**src/rtl/ram256x1d_reader_pkg.sv**
```systemverilog
// Shared types and constants for the ram256x1d_reader read-side sequencer.
package ram256x1d_reader_pkg;

  localparam int RAM_DEPTH  = 256;
  localparam int RAM_ADDR_W = 8;

  typedef enum logic [1:0] {
    IDLE  = 2'd0,
    FETCH = 2'd1,
    DRAIN = 2'd2
  } state_e;

endpackage

```
**src/rtl/ram256x1d_reader_bit_packer.sv**
```systemverilog
// Serial-to-parallel packer for ram256x1d_reader. The word output already includes
// the bit on din, so the caller can capture a complete word on its last-bit edge.
// Bit order is selected by RAM256X1D_READER_MSB_FIRST_EN (default LSB-first).
module bit_packer #(
  parameter int WORD_W = 8
) (
  input  logic              CLK,
  input  logic              RST,
  input  logic              clr,
  input  logic              en,
  input  logic              din,
  output logic [WORD_W-1:0] word
);

  logic [WORD_W-1:0] sr_q;
  logic [WORD_W-1:0] sr_d;

  generate
    if (WORD_W == 1) begin : g_single
      assign sr_d = din;
    end else begin : g_shift
`ifdef RAM256X1D_READER_MSB_FIRST_EN
      // The first bit of a word enters at bit 0 and ends up in the MSB.
      assign sr_d = {sr_q[WORD_W-2:0], din};
`else
      // The first bit of a word enters at the MSB and ends up in bit 0.
      assign sr_d = {din, sr_q[WORD_W-1:1]};
`endif
    end
  endgenerate

  assign word = sr_d;

  always_ff @(posedge CLK) begin
    if (RST || clr) begin
      sr_q <= '0;
    end else if (en) begin
      sr_q <= sr_d;
    end
  end

endmodule

```
**src/rtl/ram256x1d_reader.sv**
```systemverilog
// Read-side sequencer for a 256x1 distributed RAM: walks DPRA, packs DPO bits into
// WORD_W-bit words and streams them out on M_DATA/M_VALID/M_READY.
// Optional RAM256X1D_READER_MSB_FIRST_EN puts the first sampled bit in the word MSB.
module ram256x1d_reader
  import ram256x1d_reader_pkg::*;
#(
  parameter int WORD_W = 8
) (
  input  logic                  CLK,
  input  logic                  RST,
  input  logic                  START,
  input  logic [RAM_ADDR_W-1:0] BASE,
  input  logic [7:0]            LEN,
  output logic [RAM_ADDR_W-1:0] DPRA,
  input  logic                  DPO,
  output logic [WORD_W-1:0]     M_DATA,
  output logic                  M_VALID,
  input  logic                  M_READY,
  output logic                  BUSY,
  output logic                  DONE
);

  localparam int              CNT_W    = (WORD_W > 1) ? $clog2(WORD_W) : 1;
  localparam logic [CNT_W-1:0] LAST_BIT = CNT_W'(WORD_W - 1);

  state_e                state_q, state_d;
  logic [RAM_ADDR_W-1:0] addr_q;
  logic [8:0]            words_left_q;
  logic [CNT_W-1:0]      bit_cnt_q;
  logic [WORD_W-1:0]     m_data_q;
  logic [WORD_W-1:0]     packed_word;
  logic                  m_valid_q;
  logic                  done_q;

  logic start_acc, last_bit, slot_free, sample, load, xfer;

  // START is refused in the DONE cycle even though the FSM is already back in IDLE.
  assign start_acc = (state_q == IDLE) && START && !done_q;
  assign last_bit  = (bit_cnt_q == LAST_BIT);
  assign slot_free = !m_valid_q || M_READY;
  assign sample    = (state_q == FETCH) && (!last_bit || slot_free);
  assign load      = (state_q == FETCH) && last_bit && slot_free;
  assign xfer      = m_valid_q && M_READY;

  always_comb begin
    // NOTE: default first so every path assigns state_d and no latch is inferred.
    state_d = state_q;
    unique case (state_q)
      IDLE:    if (start_acc) state_d = FETCH;
      FETCH:   if (load && (words_left_q == 9'd0)) state_d = DRAIN;
      DRAIN:   if (xfer) state_d = IDLE;
      default: state_d = IDLE;
    endcase
  end

  // NOTE: non-blocking assignments keep every register sampling pre-edge values.
  always_ff @(posedge CLK) begin
    if (RST) state_q <= IDLE;
    else     state_q <= state_d;
  end

  always_ff @(posedge CLK) begin
    if (RST) begin
      addr_q       <= '0;
      words_left_q <= '0;
      bit_cnt_q    <= '0;
      m_data_q     <= '0;
      m_valid_q    <= 1'b0;
      done_q       <= 1'b0;
    end else begin
      done_q <= (state_q == DRAIN) && xfer;

      if (start_acc) begin
        addr_q       <= BASE;
        words_left_q <= {1'b0, LEN};
        bit_cnt_q    <= '0;
      end

      // Address wraps modulo 256 through natural overflow.
      if (sample) addr_q <= addr_q + RAM_ADDR_W'(1);

      if (load) begin
        bit_cnt_q <= '0;
        if (words_left_q != 9'd0) words_left_q <= words_left_q - 9'd1;
      end else if (sample) begin
        bit_cnt_q <= bit_cnt_q + CNT_W'(1);
      end

      if (load) begin
        m_data_q  <= packed_word;
        m_valid_q <= 1'b1;
      end else if (xfer) begin
        m_valid_q <= 1'b0;
      end
    end
  end

  bit_packer #(
    .WORD_W(WORD_W)
  ) u_packer (
    .CLK  (CLK),
    .RST  (RST),
    .clr  (start_acc || load),
    .en   (sample),
    .din  (DPO),
    .word (packed_word)
  );

  assign DPRA    = addr_q;
  assign M_DATA  = m_data_q;
  assign M_VALID = m_valid_q;
  assign BUSY    = (state_q != IDLE);
  assign DONE    = done_q;

endmodule

```
**config.mk**
```make
export PLATFORM = ihp-sg13g2
export DESIGN_NAME = ram256x1d_reader
export DESIGN_NICKNAME = d
export VERILOG_FILES = /design/src/rtl/ram256x1d_reader_pkg.sv /design/src/rtl/ram256x1d_reader_bit_packer.sv /design/src/rtl/ram256x1d_reader.sv
export SDC_FILE = /design/constraint.sdc
export NUM_CORES = 1
export LEC_CHECK = 0
export ABC_CLOCK_PERIOD_IN_PS = 900
export BUFFER_PORTS_ARGS = -buffer_cell sg13g2_buf_2
export CAP_MARGIN = 20
export CELL_PAD_IN_SITES_DETAIL_PLACEMENT = 1
export CELL_PAD_IN_SITES_GLOBAL_PLACEMENT = 2
export CORE_MARGIN = 20
export CORE_UTILIZATION = 33
export DETAILED_ROUTE_END_ITERATION = 16
export GPL_TIMING_DRIVEN = 1
export PLACE_DENSITY = 0.74
export SLEW_MARGIN = 20
export SYNTH_ARGS = -nofsm -noshare
export SYNTH_HDL_FRONTEND = slang
export SYNTH_SLANG_ARGS = --single-unit
```
**constraint.sdc**
```tcl
create_clock -name CLK -period 0.9 [get_ports CLK]
set_input_delay 0 -clock CLK [delete_from_list [all_inputs] [get_ports CLK]]
set_output_delay 0 -clock CLK [all_outputs]
set_load 0.01 [all_outputs]
```
==> results of run 1 <==
cell usage after synthesis:
| cell | number | area (µm²) |
|---|---|---|
| xnor2_1 | 1 | 14.5 |
| nand3b_1 | 2 | 25.4 |
| nor2_2 | 3 | 32.7 |
| buf_4 | 1 | 14.5 |
| buf_2 | 2 | 18.1 |
| o21ai_1 | 13 | 118 |
| dfrbpq_1 | 39 | 1910 |
| buf_1 | 4 | 29.0 |
| nor2_1 | 17 | 123 |
| or2_1 | 2 | 18.1 |
| or4_1 | 1 | 14.5 |
| nor2b_1 | 5 | 45.4 |
| nand2b_1 | 2 | 18.1 |
| nor4_2 | 2 | 43.5 |
| a21oi_2 | 2 | 29.0 |
| and2_1 | 5 | 45.4 |
| inv_1 | 4 | 21.8 |
| a221oi_1 | 8 | 116 |
| nor3_1 | 5 | 45.4 |
| nand2b_2 | 1 | 14.5 |
| nand4_1 | 1 | 10.9 |
| a22oi_1 | 4 | 43.4 |
| nand2_1 | 41 | 298 |
| and3_1 | 4 | 50.8 |
| tiehi | 1 | 7.26 |
| nor3_2 | 1 | 16.3 |
| buf_8 | 2 | 47.2 |
| a21oi_1 | 33 | 299 |
| xor2_1 | 1 | 14.5 |
| nand3_1 | 7 | 63.5 |
| mux2_1 | 5 | 90.7 |
| nor4_1 | 3 | 32.7 |
| and4_1 | 2 | 29.0 |
| a21o_1 | 2 | 25.4 |
| nand2_2 | 1 | 10.9 |
area by class of cell:
cell class              count  share of cell area [%]
clock buffers              15                    2.97
clock inverters             1                  0.0929
inverters                   4                   0.403
multi-input cells         174                    33.4
flip-flops and latches     39                    32.9
tie cells                  39                    4.83
repair buffers            137                    25.4
final timing paths:
path / to / slack (ns) / depth (start not counted)
worst max-delay path: M_DATA[1] / -0.16 / 8
worst min-delay path: DPRA[0] / 0.007 / 3
worst max register to register: M_DATA[1] / -0.16 / 8
worst min register to register: M_DATA[2] / 0.30 / 2
power by group through the flow:
stage | sequential (µW) | combinational, µW | clock (µW)
2_1_floorplan | 2480 | 211 | 0
3_3_place_gp | 2460 | 409 | 0
3_5_place_dp | 2470 | 410 | 0
4_1_cts | 2440 | 481 | 902
5_1_grt | 2440 | 570 | 970
6_report | 2440 | 519 | 871
tightest hold or removal path, stage by stage:
cell	delay (ns)
buf_2	0.05
a221oi_1	0.06
nor2_1	0.05
stage by stage:
| stage | TNS (ns) | cells |
|---|---|---|
| finish | -4.71 | 409 |
| floorplan | -0.674 | 265 |
| CTS | -3.85 | 400 |
| global placement | -2.85 | 358 |
| global route | -7.19 | 409 |
| detailed placement | -4.11 | 358 |
cell families after synthesis:
kind of cell | Yosys count | share of synthesized area [%]
muxes | 5 | 2.43
and+or+nand+nor | 105 | 25.1
AOI/OAI and AO/OA | 62 | 16.9
buffers and inverters | 13 | 3.50
xor gates and xnor gates | 2 | 0.777
DFF | 39 | 51.1
other | 1 | 0.194
repair_timing:
action / 4_1_cts / 5_1_grt
gates resized for setup: 57 / 22
endpoints found under the hold margin: 9 / 0
hold buffers: 8 / 0
setup buffers: 19 / 15
endpoints found under the setup margin: 38 / 38
pin swaps: 48 / 25
state kept, by name, indices dropped and copies added, names as in the netlist:
| signal | cells |
|---|---|
| M_VALID | 1 |
| DPRA | 8 |
| words_left_q | 9 |
| DONE | 1 |
| M_DATA | 8 |
| u_packer.sr_q | 7 |
| state_q | 2 |
| bit_cnt_q | 3 |
routing by layer:
layer	up-vias	routed length, µm
Metal5	-	0
Metal4	0	182
Metal2	954	5580
Metal3	23	3740
Metal1	1161	-
==> flow_summary.yaml, run 1 <==
pwr:
  ir_drop_mv: 5.01
  power.share.sequential_pct: 63.7
  power_per_cell_area_nw_per_um2: 654
  comb_power_share_pct: 13.6
  post-layout-total-power_uw: 3830
  p_leak_uw: 0.305
  power_switching_share_pct: 19.0
  clkPwrFrac_pct: 22.8
  switching_power_uw: 726
  cellInternalPower_uw: 3100
cts:
  clock_sinks: 39
  max_root_sink_buffers: 2
  cts-root-buf: "buf_4"
  cts-buffers-inserted: 9
  worst_path_clk_slew_ns: 0.04
  htreeDepth: 3
  cts_tree: "done"
  clk_latency_worst_skew_pair_ns: 0.23
final_layout:
  layout_common_cells: "buf_1 (72), buf_2 (44), tiehi (39)"
  final.fill_count: 763
  n_antenna_cell: 0
  nNetsFinal: 425
  combined_flip_flop_and_latch_cell_area_um2: 1930
  post_route_cells_drive_above_1_share_pct: 36.2
  multiInputGateArea_um2: 1960
  area_growth_syn_to_layout_pct: 56.7
  layout.cell_area.non_filler_um2: 5860
  finalCoreUtilization_pct: 54.1
  layout.cells.most_common: "buf_1"
routing:
  dr_total_vias: 2138
  drt-vias-per-instance: 5.23
  detailedRoute.firstPassIterationCount: 4
  number_of_design_rule_violations_left_after_detail_routing: 0
  routedWlPerCell_um: 23.2
  postRouteWirelength_mm: 9.50
  final_ant_viol_nets: 0
  drt-initial-drc-count: 111
placed_design:
  place.port_buffers: 39
  finalWeightedCongestion: 0.483
  preCtsSetupSlack_ns: -0.215
  dp_hpwl_mm: 6.83
  detailed_place.area_um2: 4830
run:
  max_cap_check_violation_count: 0
global_route:
  grtUsagemetal4_pct: 0
  grt_start_max_net_pins: 9
  grt.metal2_usage_pct: 16.0
  global_route_wire_length_before_repair_mm: 14.5
  antenna_found_initial: 0
  global_router_s_overall_resource_usage_pct: 5.92
  grt_most_used_layer: "Metal2"
  gr-total-overflow: 0
  grt.metal3_usage_pct: 8.61
  vias_in_the_first_global_route: 2283
setup_path:
  critPathTopFamily: "buffers and inverters"
  timing.critical_path.arrival_ns: 1.16
  critical-path-slowest-cell: "dfrbpq_2"
  critical_path.most_common_cell: "buf_16"
  crit_path_max_fanout: 6
  timing.setup.critical_path_class: "reg -> reg"
  critical_path.startpoint_type: "flop"
  worstSetupEndpointType: "flop"
  timing.critical_path.cells: "and3_1 -> nand3_1 -> buf_8 -> buf_4 -> buf_16 -> buf_16 -> nand2_2 -> a21oi_2"
  reg2reg_from: "bit_cnt_q[2]"
  timing.critical_path.required_ns: 1.00
  timing.critical_path.slowest_cell_delay_ns: 0.20
  critical_path.startpoint: "bit_cnt_q[2]"
  buf_inv_stages_crit_path: 4
sta:
  final_hold_slack_ns: 0.00730
  fanout_violations: 0
  setup_repair_after_global_routing_missed_its_margin: "yes"
  period_minus_slack_ns: 1.06
  hold_violations: 0
  tightest_slew_ns: 0.267
  post-route-period-util_pct: 118
  max-slew-margin-rel_pct: 89.4
  final-max-slew-violation-count: 0
  clock-skew-final_ns: 0.00611
  timing.fmax_mhz: 940
  setup-violations-final: 37
  layout_setup_ws_ns: -0.163
die:
  die_outline_area_um2: 21400
  std_cell_rows: 27
  num_tap_cells: 0
  chipHeight_um: 146
  die_width_um: 146
  initial_core_util_pct: 34.5
  ios: 40
  core_area_um2: 10800
synth:
  synthesis.area_um2: 3740
  synth.ff_latch_count: 39
  netlist_instances: 227
  mapped_avg_cell_area_um2: 16.5
  synthesis.yosys.warnings: 1
  part_of_the_yosys_area_used_for_sequential_elements_pct: 51.1
  number_of_distinct_standard_cells_referenced_by_the_synthesized_netlist: 35
run_status:
  violated_checks: "setup timing"
  status: "complete, but fails checks"
min_path:
  min-delay-start: "BASE[0]"
  hold_path_class: "in -> reg"
Note: power is estimated with default switching activity, not from simulation.
==> inputs of run 2 (changes only) <==
Settings changed: REMOVE_ABC_BUFFERS set to 1.
==> run 2 against run 1 <==
  * Critical endpoint is now DPRA[6]
  * The flow still finishes with violations (setup timing)
  * Combinational power increased by 2%
  * Fmax is 0.28% higher
  * First-iteration DRC count down 25%
  * Count of clock-buffer cells in the layout is 6 lower
  * Die area is the same
  * Highest routed layer unchanged
  * Setup slack better by 0.0030 ns
==> flow_summary.yaml, run 2 (same netlist as run 1, synthesis figures left out) <==
sta:
  final-max-slew-violation-count: 0
  setup-violations-final: 37
  fanout_violations: 0
  period_minus_slack_ns: 1.06
  max-slew-margin-rel_pct: 89.7
  layout_setup_ws_ns: -0.160
  setup_repair_after_global_routing_missed_its_margin: "yes"
  tightest_slew_ns: 0.258
  hold_violations: 0
  clock-skew-final_ns: 0.00499
  timing.fmax_mhz: 943
  setup_total_negative_slack_ns: -4.23
  post-route-period-util_pct: 118
routing:
  drt-initial-drc-count: 83
  postRouteWirelength_mm: 9.39
  routedWlPerCell_um: 22.9
  number_of_design_rule_violations_left_after_detail_routing: 0
  drt-vias-per-instance: 5.12
  final_ant_viol_nets: 0
  detailedRoute.firstPassIterationCount: 4
  dr_total_vias: 2106
min_path:
  hold-path-cell-count: 3
  min-delay-start: "LEN[4]"
  min_delay_worst_endpoint: "words_left_q[4]"
  hold_path_class: "in -> reg"
setup_path:
  timing.critical_path.slowest_cell_delay_ns: 0.21
  timing.critical_path.arrival_ns: 1.16
  timing.setup.critical_path_class: "reg -> reg"
  timing.critical_path.required_ns: 1.00
  worstSetupEndpointType: "flop"
  critical-path-slowest-cell: "dfrbpq_2"
  timing.rr.end: "DPRA[6]"
  timing.critical_path.cells: "buf_1 -> nand2b_2 -> a21oi_2 -> buf_8 -> mux2_1 -> a21o_1 -> a21oi_1"
  crit_path_max_fanout: 8
  critical_path.startpoint_type: "flop"
  worst_r2r_path_depth: 7
  reg2reg_from: "state_q[0]"
  critPathTopFamily: "compound AO/OA/AOI/OAI gates"
  buf_inv_stages_crit_path: 2
  r2r_setup_slack_ns: -0.16
cts:
  clock_sinks: 39
  htreeDepth: 3
  worst_path_clk_slew_ns: 0.05
  cts_tree: "done"
  cts-root-buf: "buf_4"
  clk_latency_worst_skew_pair_ns: 0.23
  max_root_sink_buffers: 2
  cts-buffers-inserted: 9
placed_design:
  place.port_buffers: 39
  dp_hpwl_mm: 6.95
  finalWeightedCongestion: 0.497
  dp_cells: 364
  detailed_place.area_um2: 4820
global_route:
  global_router_s_overall_resource_usage_pct: 6.00
  gr-total-overflow: 0
  global_route_wire_length_before_repair_mm: 14.7
  grt_start_max_net_pins: 9
  antenna_found_initial: 0
  vias_in_the_first_global_route: 2321
final_layout:
  layout_common_cells: "buf_1 (67), buf_2 (50), tiehi (39)"
  layout.cells.most_common: "buf_1"
  layout.cell_area.non_filler_um2: 5800
  area_growth_syn_to_layout_pct: 55.3
  largest_reg_flops: 9
  post_route_cells_drive_above_1_share_pct: 36.0
  post_layout_cell_count: 411
  final.fill_count: 762
  regMostFlops: "words_left_q"
  finalCoreUtilization_pct: 53.6
  n_antenna_cell: 0
  nNetsFinal: 433
die:
  ios: 40
  num_tap_cells: 0
  die_width_um: 146
  std_cell_rows: 27
  initial_core_util_pct: 34.5
  core_area_um2: 10800
  chipHeight_um: 146
  die_outline_area_um2: 21400
run:
  max_cap_check_violation_count: 0
pwr:
  power_per_cell_area_nw_per_um2: 643
  ir_drop_mv: 6.94
  post-layout-total-power_uw: 3730
  p_leak_uw: 0.309
run_status:
  violated_checks: "setup timing"
  status: "complete, but fails checks"
-- run 2: per-layer routing --
metal | part of all wire, % | global-route usage, % | wire [µm]
Metal2 | 60 | 16.2 | 5670
Metal3 | 39 | 8.76 | 3640
Metal4 | 0.95 | 0 | 89
Metal5 | 0 | 0 | 0
-- run 2: timing repair --
action                                  in CTS  in global routing
hold buffers                                12                  1
hold endpoints to repair                    15                  3
setup buffers                               20                  9
gates resized for setup                     51                 42
pin swaps                                   44                 42
cloned                                       0                  0
endpoints found under the setup margin      37                 38
-- run 2: area by class of cell --
| cell class | instances | area (µm²) | area share, % |
|---|---|---|---|
| Clock buffer | 9 | 131 | 2.25 |
| Multi-Input combinational cell | 174 | 1950 | 33.5 |
| Tie cell | 39 | 283 | 4.88 |
| Timing Repair Buffer | 145 | 1490 | 25.6 |
| Clock inverter | 1 | 5.44 | 0.0938 |
| Inverter | 4 | 23.6 | 0.406 |
| Sequential cell | 39 | 1930 | 33.2 |
-- run 2: worst max-delay path by stage --
stage                       startpoint              end  slack, ns  cells after the start
after global routing           M_VALID  words_left_q[7]      -0.23                      8
after global placement    bit_cnt_q[1]        M_DATA[1]      -0.20                      6
after CTS                   state_q[1]          DPRA[6]      -0.13                      6
final                       state_q[0]          DPRA[6]      -0.16                      7
after floorplan             state_q[0]       state_q[0]      -0.35                      5
after detailed placement  bit_cnt_q[1]        M_DATA[5]      -0.22                      6
-- run 2: worst reg2reg max path: cells and delay by family, from the launching register on --
kind	cells	stage delay (ns)
DFF	1	0.21
muxes	1	0.16
and+or+nand+nor	1	0.08
buffers and inverters	2	0.21
AOI/OAI and AO/OA	3	0.29
-- run 2: stage by stage --
stage	hold slack (ns)	worst slack, ns
CTS	-0.0509	-0.133
detailed placement	0.174	-0.217
global route	0.00686	-0.227
finish	0.00450	-0.160
floorplan	0.0527	-0.354
global placement	0.176	-0.196
-- run 2: where the power goes --
part,switching [µW],total (µW),internal [µW]
sequential,25.1,2440,2410
combinational,272,528,256
clock,398,768,370
==> inputs of run 3 (changes only) <==
Settings changed: SETUP_SLACK_MARGIN set to 0.02.
==> run 3 against run 2 <==
  * The flow still finishes with violations (setup timing)
  * Die area did not move
  * First-iteration DRC count up 1.2%
  * Fmax about the same
  * Global-route usage is the same
  * Clock skew barely moved
  * Cell count is the same
  * Critical path depth stayed put
  * Sequential power barely moved
  * Sequential share of layout area about the same
  * Via count is 0.14% higher
  * Critical path type unchanged
  * Critical endpoint unchanged
==> flow_summary.yaml, run 3 (same netlist as run 1, synthesis figures left out) <==
cts:
  worst_path_clk_slew_ns: 0.05
  htreeDepth: 3
  max_root_sink_buffers: 2
  cts-buffers-inserted: 9
  cts-root-buf: "buf_4"
  clk_latency_worst_skew_pair_ns: 0.23
  cts_tree: "done"
  clock_sinks: 39
setup_path:
  timing.critical_path.required_ns: 1.00
  timing.critical_path.arrival_ns: 1.16
  worstSetupEndpointType: "flop"
  crit_path_max_fanout: 8
  critical_path.startpoint_type: "flop"
  timing.setup.critical_path_class: "reg -> reg"
pwr:
  p_leak_uw: 0.308
  switching_power_uw: 695
  power.share.sequential_pct: 65.3
  power_switching_share_pct: 18.6
  ir_drop_mv: 6.37
  cellInternalPower_uw: 3040
  comb_power_share_pct: 14.2
  power_per_cell_area_nw_per_um2: 642
  clkPwrFrac_pct: 20.6
placed_design:
  place.port_buffers: 39
  dp_hpwl_mm: 6.95
  finalWeightedCongestion: 0.497
  dp_cells: 364
sta:
  layout_setup_ws_ns: -0.160
  hold_violations: 0
  tightest_slew_ns: 0.267
  period_minus_slack_ns: 1.06
  max-slew-margin-rel_pct: 89.4
  setup-violations-final: 37
  setup_repair_after_global_routing_missed_its_margin: "yes"
  final_hold_slack_ns: 0.00461
  timing.fmax_mhz: 943
  fanout_violations: 0
  clock-skew-final_ns: 0.00510
  post-route-period-util_pct: 118
  final-max-slew-violation-count: 0
die:
  std_cell_rows: 27
  ios: 40
  chipHeight_um: 146
  num_tap_cells: 0
  die_outline_area_um2: 21400
  die_width_um: 146
  initial_core_util_pct: 34.5
  core_area_um2: 10800
final_layout:
  post_layout_cell_count: 411
  post_route_cells_drive_above_1_share_pct: 36.5
  layout.cells.most_common: "buf_1"
  n_antenna_cell: 0
  largest_reg_flops: 9
  nNetsFinal: 433
  area_growth_syn_to_layout_pct: 55.5
  layout_common_cells: "buf_1 (66), buf_2 (51), tiehi (39)"
  regMostFlops: "words_left_q"
global_route:
  grt.metal2_usage_pct: 16.2
  grt.metal3_usage_pct: 8.76
  grtUsagemetal4_pct: 0
  global_router_s_overall_resource_usage_pct: 6.00
  antenna_found_initial: 0
  grt_start_max_net_pins: 9
  grt_most_used_layer: "Metal2"
  gr-total-overflow: 0
  global_route_wire_length_before_repair_mm: 14.7
  vias_in_the_first_global_route: 2321
routing:
  routedWlPerCell_um: 22.9
  postRouteWirelength_mm: 9.41
  number_of_design_rule_violations_left_after_detail_routing: 0
  detailedRoute.firstPassIterationCount: 4
  dr_total_vias: 2109
  drt-initial-drc-count: 84
  drt-vias-per-instance: 5.13
  final_ant_viol_nets: 0
min_path:
  hold_path_class: "in -> reg"
run_status:
  violated_checks: "setup timing"
  status: "complete, but fails checks"
run:
  max_cap_check_violation_count: 0
==> run 3: final timing paths <==
check	from	to	slack (ns)	cells past startpoint
worst max-delay path	state_q[0]	DPRA[6]	-0.16	7
worst min-delay path	LEN[4]	words_left_q[4]	0.005	3
worst max register to register	state_q[0]	DPRA[6]	-0.16	7
worst min register to register	M_DATA[2]	M_DATA[2]	0.30	2
==> run 3: power by group through the flow <==
stage	combinational [µW]	sequential, µW	clock [µW]
finish	528	2440	768
global route	581	2440	866
CTS	490	2440	806
detailed placement	411	2460	0
global placement	408	2460	0
floorplan	191	2470	0
==> run 3: repair_timing <==
action                                  CTS  global route
pin swaps                                44            42
endpoints found under the setup margin   37            38
setup buffers                            20             9
hold buffers                             12             1
endpoints found under the hold margin    15             3
resized for setup                        51            44
==> run 3: worst max-delay path, cell delays in order, from the launching register on <==
cell,delay (ns)
dfrbpq_2,0.21
buf_1,0.09
nand2b_2,0.08
a21oi_2,0.11
buf_8,0.12
mux2_1,0.16
a21o_1,0.12
a21oi_1,0.06
==> run 3: per-stage QoR <==
step / utilization (%) / cell area (µm²) / total power, µW / TNS [ns] / setup WS [ns]
final: 53.7 / 5810 / 3730 / -4.23 / -0.160
after detailed placement: 44.5 / 4820 / 2870 / -5.39 / -0.217
after CTS: 51.1 / 5530 / 3730 / -2.87 / -0.133
after global placement: 44.5 / 4820 / 2870 / -4.83 / -0.196
after global routing: 53.7 / 5810 / 3890 / -6.36 / -0.227
after floorplan: - / 3900 / 2660 / -8.37 / -0.354
==> run 3: per-layer routing <==
metal	share of wire (%)	vias up	wire length, µm
Metal5	0	-	0
Metal4	0.95	0	89
Metal3	39	18	3650
Metal2	60	923	5670
Metal1	-	1168	-
==> run 3: area by class of cell <==
cell class / instances / area [µm²]
flip-flops and latches: 39 / 1930
inverters: 4 / 23.6
fillers: 763 / 5020
repair buffers: 145 / 1490
clock buffers: 9 / 131
multi-input cells: 174 / 1950
tie cells: 39 / 283
clock inverters: 1 / 5.44
